===== src/rtl/avs_crc_pkg.sv =====
// Shared definitions for the multi-channel Avalon-MM CRC accelerator:
// register map, STATUS identifier, FSM states and the reflected byte step.
package avs_crc_pkg;

  localparam logic [1:0] OFF_DATA   = 2'd0;
  localparam logic [1:0] OFF_CTRL   = 2'd1;
  localparam logic [1:0] OFF_RESULT = 2'd2;
  localparam logic [1:0] OFF_STATUS = 2'd3;

  localparam logic [15:0] STATUS_ID = 16'hC32A;

  typedef enum logic [1:0] {
    IDLE = 2'd0,
    BUSY = 2'd1,
    DONE = 2'd2
  } state_t;

  // One byte of a reflected CRC, evaluated at 'width' bits inside a 32-bit container.
  function automatic logic [31:0] crc_byte_step(
    input logic [31:0] acc,
    input logic [7:0]  data_byte,
    input logic [31:0] poly,
    input int          width
  );
    logic [31:0] mask;
    logic [31:0] a;
    mask = (width >= 32) ? 32'hFFFF_FFFF : ((32'd1 << width) - 32'd1);
    a = (acc ^ {24'd0, data_byte}) & mask;
    for (int i = 0; i < 8; i++) begin
      a = a[0] ? ((a >> 1) ^ (poly & mask)) : (a >> 1);
    end
    return a & mask;
  endfunction

endpackage


===== src/rtl/avs_crc_byte_unit.sv =====
// Combinational single-byte CRC step; one instance is shared by all channels.
module avs_crc_byte_unit
  import avs_crc_pkg::*;
#(
  parameter int          CRC_W = 32,
  parameter logic [31:0] POLY  = 32'hEDB88320
) (
  input  logic [CRC_W-1:0] acc_in,
  input  logic [7:0]       data_in,
  output logic [CRC_W-1:0] acc_out
);

  logic [31:0] acc_ext;
  logic [31:0] step_ext;

  assign acc_ext  = 32'(acc_in);
  assign step_ext = crc_byte_step(acc_ext, data_in, POLY, CRC_W);
  assign acc_out  = step_ext[CRC_W-1:0];

endmodule


===== src/rtl/avs_mm_crc_multi.sv =====
// Multi-channel Avalon-MM CRC slave: one byte per clock through a shared step unit,
// stalling DATA writes with waitrequest until all four lanes have been visited.
module avs_mm_crc_multi
  import avs_crc_pkg::*;
#(
  parameter int          NUM_CH   = 4,
  parameter int          CRC_W    = 32,
  parameter logic [31:0] POLY_REV = 32'hEDB88320,
  parameter logic [31:0] INIT     = 32'hFFFFFFFF,
  parameter logic [31:0] XOR_OUT  = 32'hFFFFFFFF
) (
  input  logic        clk,
  input  logic        reset,
  input  logic [7:0]  avs_address,
  input  logic        avs_read,
  output logic [31:0] avs_readdata,
  input  logic        avs_write,
  input  logic [31:0] avs_writedata,
  input  logic [3:0]  avs_byteenable,
  output logic        avs_waitrequest
);

  localparam int CH_IDX_W = (NUM_CH > 1) ? $clog2(NUM_CH) : 1;
  localparam logic [CRC_W-1:0] INIT_W = INIT[CRC_W-1:0];
  localparam logic [CRC_W-1:0] XOR_W  = XOR_OUT[CRC_W-1:0];

  logic [5:0]          ch;
  logic [1:0]          offset;
  logic [CH_IDX_W-1:0] ch_idx;
  logic                valid_ch;
  logic                data_wr;
  logic                ctrl_clr;

  state_t              state_reg, state_next;
  logic [1:0]          idx_reg, idx_next;
  logic                load;
  logic [31:0]         data_reg;
  logic [3:0]          be_reg;
  logic [CH_IDX_W-1:0] ch_reg;

  logic [NUM_CH*CRC_W-1:0] acc_flat;
  logic [CRC_W-1:0]        step_in;
  logic [CRC_W-1:0]        step_out;
  logic [7:0]              step_byte;
  logic                    step_en;
  logic [CRC_W-1:0]        acc_sel;
  logic [31:0]             rd_mux;
  logic                    busy;

  assign ch       = avs_address[7:2];
  assign offset   = avs_address[1:0];
  assign ch_idx   = ch[CH_IDX_W-1:0];
  assign valid_ch = ({26'd0, ch} < 32'(NUM_CH));
  assign data_wr  = avs_write && (offset == OFF_DATA) && valid_ch;
  assign ctrl_clr = avs_write && (offset == OFF_CTRL) && valid_ch && avs_writedata[0];
  assign busy     = (state_reg != IDLE);

  assign avs_waitrequest = reset || (data_wr && (state_reg != DONE));

  always_ff @(posedge clk) begin
    if (reset) begin
      state_reg <= IDLE;
      idx_reg   <= 2'd0;
      data_reg  <= 32'd0;
      be_reg    <= 4'd0;
      ch_reg    <= '0;
    end else begin
      state_reg <= state_next;
      idx_reg   <= idx_next;
      if (load) begin
        data_reg <= avs_writedata;
        be_reg   <= avs_byteenable;
        ch_reg   <= ch_idx;
      end
    end
  end

  // The request is captured in IDLE, so the master's bus values are irrelevant while BUSY.
  always_comb begin
    state_next = state_reg;
    idx_next   = idx_reg;
    load       = 1'b0;
    case (state_reg)
      IDLE: begin
        if (data_wr) begin
          load       = 1'b1;
          idx_next   = 2'd0;
          state_next = BUSY;
        end
      end
      BUSY: begin
        idx_next = idx_reg + 2'd1;
        if (idx_reg == 2'd3) state_next = DONE;
      end
      DONE:    state_next = IDLE;
      default: state_next = IDLE;
    endcase
  end

  assign step_en   = (state_reg == BUSY) && be_reg[idx_reg];
  assign step_byte = data_reg[{idx_reg, 3'b000} +: 8];
  assign step_in   = acc_flat[int'(ch_reg)*CRC_W +: CRC_W];

  avs_crc_byte_unit #(
    .CRC_W (CRC_W),
    .POLY  (POLY_REV)
  ) u_byte_unit (
    .acc_in  (step_in),
    .data_in (step_byte),
    .acc_out (step_out)
  );

  // A clear landing on the channel being stepped wins over the step.
  for (genvar gi = 0; gi < NUM_CH; gi++) begin : g_ch
    logic [CRC_W-1:0] acc_reg;

    always_ff @(posedge clk) begin
      if (reset) begin
        acc_reg <= INIT_W;
      end else if (ctrl_clr && (ch_idx == CH_IDX_W'(gi))) begin
        acc_reg <= INIT_W;
      end else if (step_en && (ch_reg == CH_IDX_W'(gi))) begin
        acc_reg <= step_out;
      end
    end

    assign acc_flat[gi*CRC_W +: CRC_W] = acc_reg;
  end

  assign acc_sel = acc_flat[int'(ch_idx)*CRC_W +: CRC_W];

  always_comb begin
    rd_mux = 32'd0;
    case (offset)
      OFF_RESULT: if (valid_ch) rd_mux = 32'(acc_sel ^ XOR_W);
      OFF_STATUS: rd_mux = {STATUS_ID, 8'(NUM_CH), 6'(CRC_W), 1'b0, busy};
      default:    rd_mux = 32'd0;
    endcase
  end

  always_ff @(posedge clk) begin
    if (reset) begin
      avs_readdata <= 32'd0;
    end else if (avs_read && !avs_write) begin
      avs_readdata <= rd_mux;
    end
  end

endmodule

===== config.mk =====
export PLATFORM = asap7
export DESIGN_NAME = avs_mm_crc_multi
export DESIGN_NICKNAME = d
export VERILOG_FILES = /design/src/rtl/avs_crc_pkg.sv /design/src/rtl/avs_crc_byte_unit.sv /design/src/rtl/avs_mm_crc_multi.sv
export SDC_FILE = /design/constraint.sdc
export NUM_CORES = 1
export LEC_CHECK = 0
export ABC_AREA = 1
export BUFFER_PORTS_ARGS = -buffer_cell BUFx2_ASAP7_75t_R
export CAP_MARGIN = 40
export CORE_MARGIN = 3
export CORE_UTILIZATION = 55
export CORNER = TC
export CTS_CLUSTER_SIZE = 28
export DETAILED_ROUTE_END_ITERATION = 8
export GPL_TIMING_DRIVEN = 0
export MAX_ROUTING_LAYER = M5
export PLACE_DENSITY_LB_ADDON = 0.1
export SYNTH_ARGS = -nofsm -noshare
export SYNTH_HDL_FRONTEND = slang
export SYNTH_HIERARCHICAL = 1
export SYNTH_MINIMUM_KEEP_SIZE = 0
export SYNTH_SLANG_ARGS = --single-unit

===== constraint.sdc =====
# times in ps, capacitances in fF
create_clock -name clk -period 1080 [get_ports clk]
set_input_delay 270 -clock clk [delete_from_list [all_inputs] [get_ports clk]]
set_output_delay 270 -clock clk [all_outputs]
set_load 10 [all_outputs]

==> out/metrics.csv <==
metric;value;unit
status;finished clean;
cell taking the most area after synthesis;DFFHQNx1;
MaxCap Viol Count;0;
Hold Path Depth;2;
IO Count;81;
total chip power;0.503;mW
area delta synth->final;8.51;%
Hold WS;66.8;ps
first-pass GRT wire length;7.52;mm
Post-Syn Area;196;sq um
root buffer cell;BUFx4;
fraction of registers with async set/reset;0;%
grt ovf;0;
Inserted Clock Buffers;26;
worst-margin pin slew;143;ps
Worst setup SP type;primary input;
leak pwr;197;nW
Mapped Cells;1559;
top_reg_cell synth;DFFHQNx1;
VDD IR-drop max;0.000997;V
I/O Buffers;78;
post_cts resized;0;
RR Endpoint;g_ch[0].acc_reg[23];
Final Hold Fails;0;
drt drc;0;
die height;24.9;um
antenna-violating nets left;0;
vias in the first global route;12400;
Total GRT Usage;12.8;%
post-synth cell types;26;
Tmin final;696;ps
CP arrival;426;ps
Hold Startpoint;avs_readdata[10];
Hold Crit Class;flip-flop to flip-flop;
core box area;345;sq um
Clock transition at path regs;15;ps
TritonCTS clock tree;built;
Seq cells post-synth;202;
synth cell count leaders;NAND2x1 (230), DFFHQNx1 (202), INVx1 (181), AOI21x1 (179), NAND3x1 (159);
DR vias/cell;7.64;
Synth area leaders;DFFHQNx1 (30%), NAND3x1 (13%), AOI21x1 (11%);
via count;13900;
worst relative slew slack;55.2;%
final setup TNS;0;ps
Die Wd;24.9;um
HPWL Detailed;3.74;mm
Seq/Total Area, Yosys;30.1;%
top-area cell type share of the netlist area;30.1;%
Final setup viols;0;
Warnings, synthesis;33;
largest net degree at the start of global routing;13;
final net count;1713;
ratio of final minimum period to clock period;64.5;%
post-CTS setup buffer count;0;
H-tree levels;1;
Reg2Reg Launch Point;ch_reg[0];
die area;618;sq um
worst slack, placed;384;ps
Initial Util;56.7;%
share of cells above drive strength 1;24.3;%
clock latency at the later pin of the worst-skew pair;100;ps
Critical Path RT;810;ps
RSZ-0062 raised after global routing;no;
Hold Path Sink;avs_readdata[10];
Post-Syn Nets;1607;
Synth Area per Inst;0.126;sq um
Max FO, Critical Path;3;
most numerous cell in the Yosys netlist;NAND2x1;
# clock sinks;202;
PwrDens;2370;mW/mm^2
fmax;1.44;GHz
first-pass detailed-route iteration total;4;
CTS max path bufs;3;
Placer Congestion;0.684;
total wire length;5.22;mm
Iteration-0 DRC Markers;193;
kind of critical path;primary input to primary output;
antenna diode count;0;
Worst R2R Setup Slack;538;ps
Clock Skew;7.38;ps
routed len/inst;2.87;um
Hold Buf Count CTS;0;
max-slew violations;0;
setup ws final;384;ps
R2R cell count;15;
max FFs per register;128;
Crit. End Element;primary output;
Rows;68;
[per-layer routing]
| layer | up-vias | GRT usage [%] | wire length [um] |
|---|---|---|---|
| M6 | 0 | - | 0 |
| M3 | 933 | 19.9 | 2460 |
| M7 | - | - | 0 |
| M2 | 7582 | 22.2 | 1930 |
| M1 | 5235 | - | - |
| M5 | 0 | 2.24 | 181 |
| M4 | 145 | 3.47 | 653 |
[report_power, final]
group          internal, mW  switching [mW]  total, mW
clock                 0.120          0.0846      0.205
combinational        0.0269          0.0479     0.0750
sequential            0.223        0.000578      0.224
total                 0.370           0.133      0.503
[critical path, cell delays in order]
cell and delay (ps):
BUFx2 14, NOR2x1 11, NAND2x1 24, INVx1 21
AND2x2 26, AO21x1 22, BUFx2 36
[placed cells by master (no fill, tap or decap), types with 28 or more instances in the layout]
cell type | Yosys | final
INVx1 | 181 | 181
AOI21x1 | 179 | 179
DFFHQNx1 | 202 | 202
NAND3x1 | 159 | 159
AND2x2 | 43 | 43
NOR2x1 | 91 | 91
AO21x1 | 92 | 92
BUFx3 | 28 | 28
AO22x1 | 46 | 46
NAND2x1 | 230 | 230
XOR2x2 | 66 | 66
BUFx2 | 107 | 186
OAI21x1 | 46 | 46
[worst max-delay path by stage]
stage	start	slack (ps)	endpoint
after floorplan	avs_address[6]	413	avs_waitrequest
after global placement	avs_address[6]	384	avs_waitrequest
after detailed placement	avs_address[6]	384	avs_waitrequest
after CTS	avs_address[6]	383	avs_waitrequest
after global routing	avs_address[6]	378	avs_waitrequest
final	avs_address[6]	384	avs_waitrequest
[layout make-up]
type                            count  area [sq um]
Multi-Input combinational cell   1034           118
Inverter                          183          8.03
Buffer                            140          10.8
Tap cell                          136          3.97
Timing Repair Buffer               78          5.69
Clock buffer                       45          7.00
Fill cell                        1929           133
Sequential cell                   202          58.9
[logic make-up after synthesis]
group / count (synthesis) / synth area share, %
and+or+nand+nor: 559 / 31.0
AOI/OAI and AO/OA: 401 / 23.2
buffers and inverters: 323 / 9.63
DFF: 202 / 30.1
xor gates and xnor gates: 74 / 6.07
[per-stage QoR]
step	util, %	area (sq um)	instances
floorplan	-	196	1559
global placement	59.5	205	1773
detailed placement	59.5	205	1773
CTS	61.5	212	1818
global route	61.5	212	1818
finish	61.5	212	1818
Note: power is estimated with default switching activity, not from simulation.
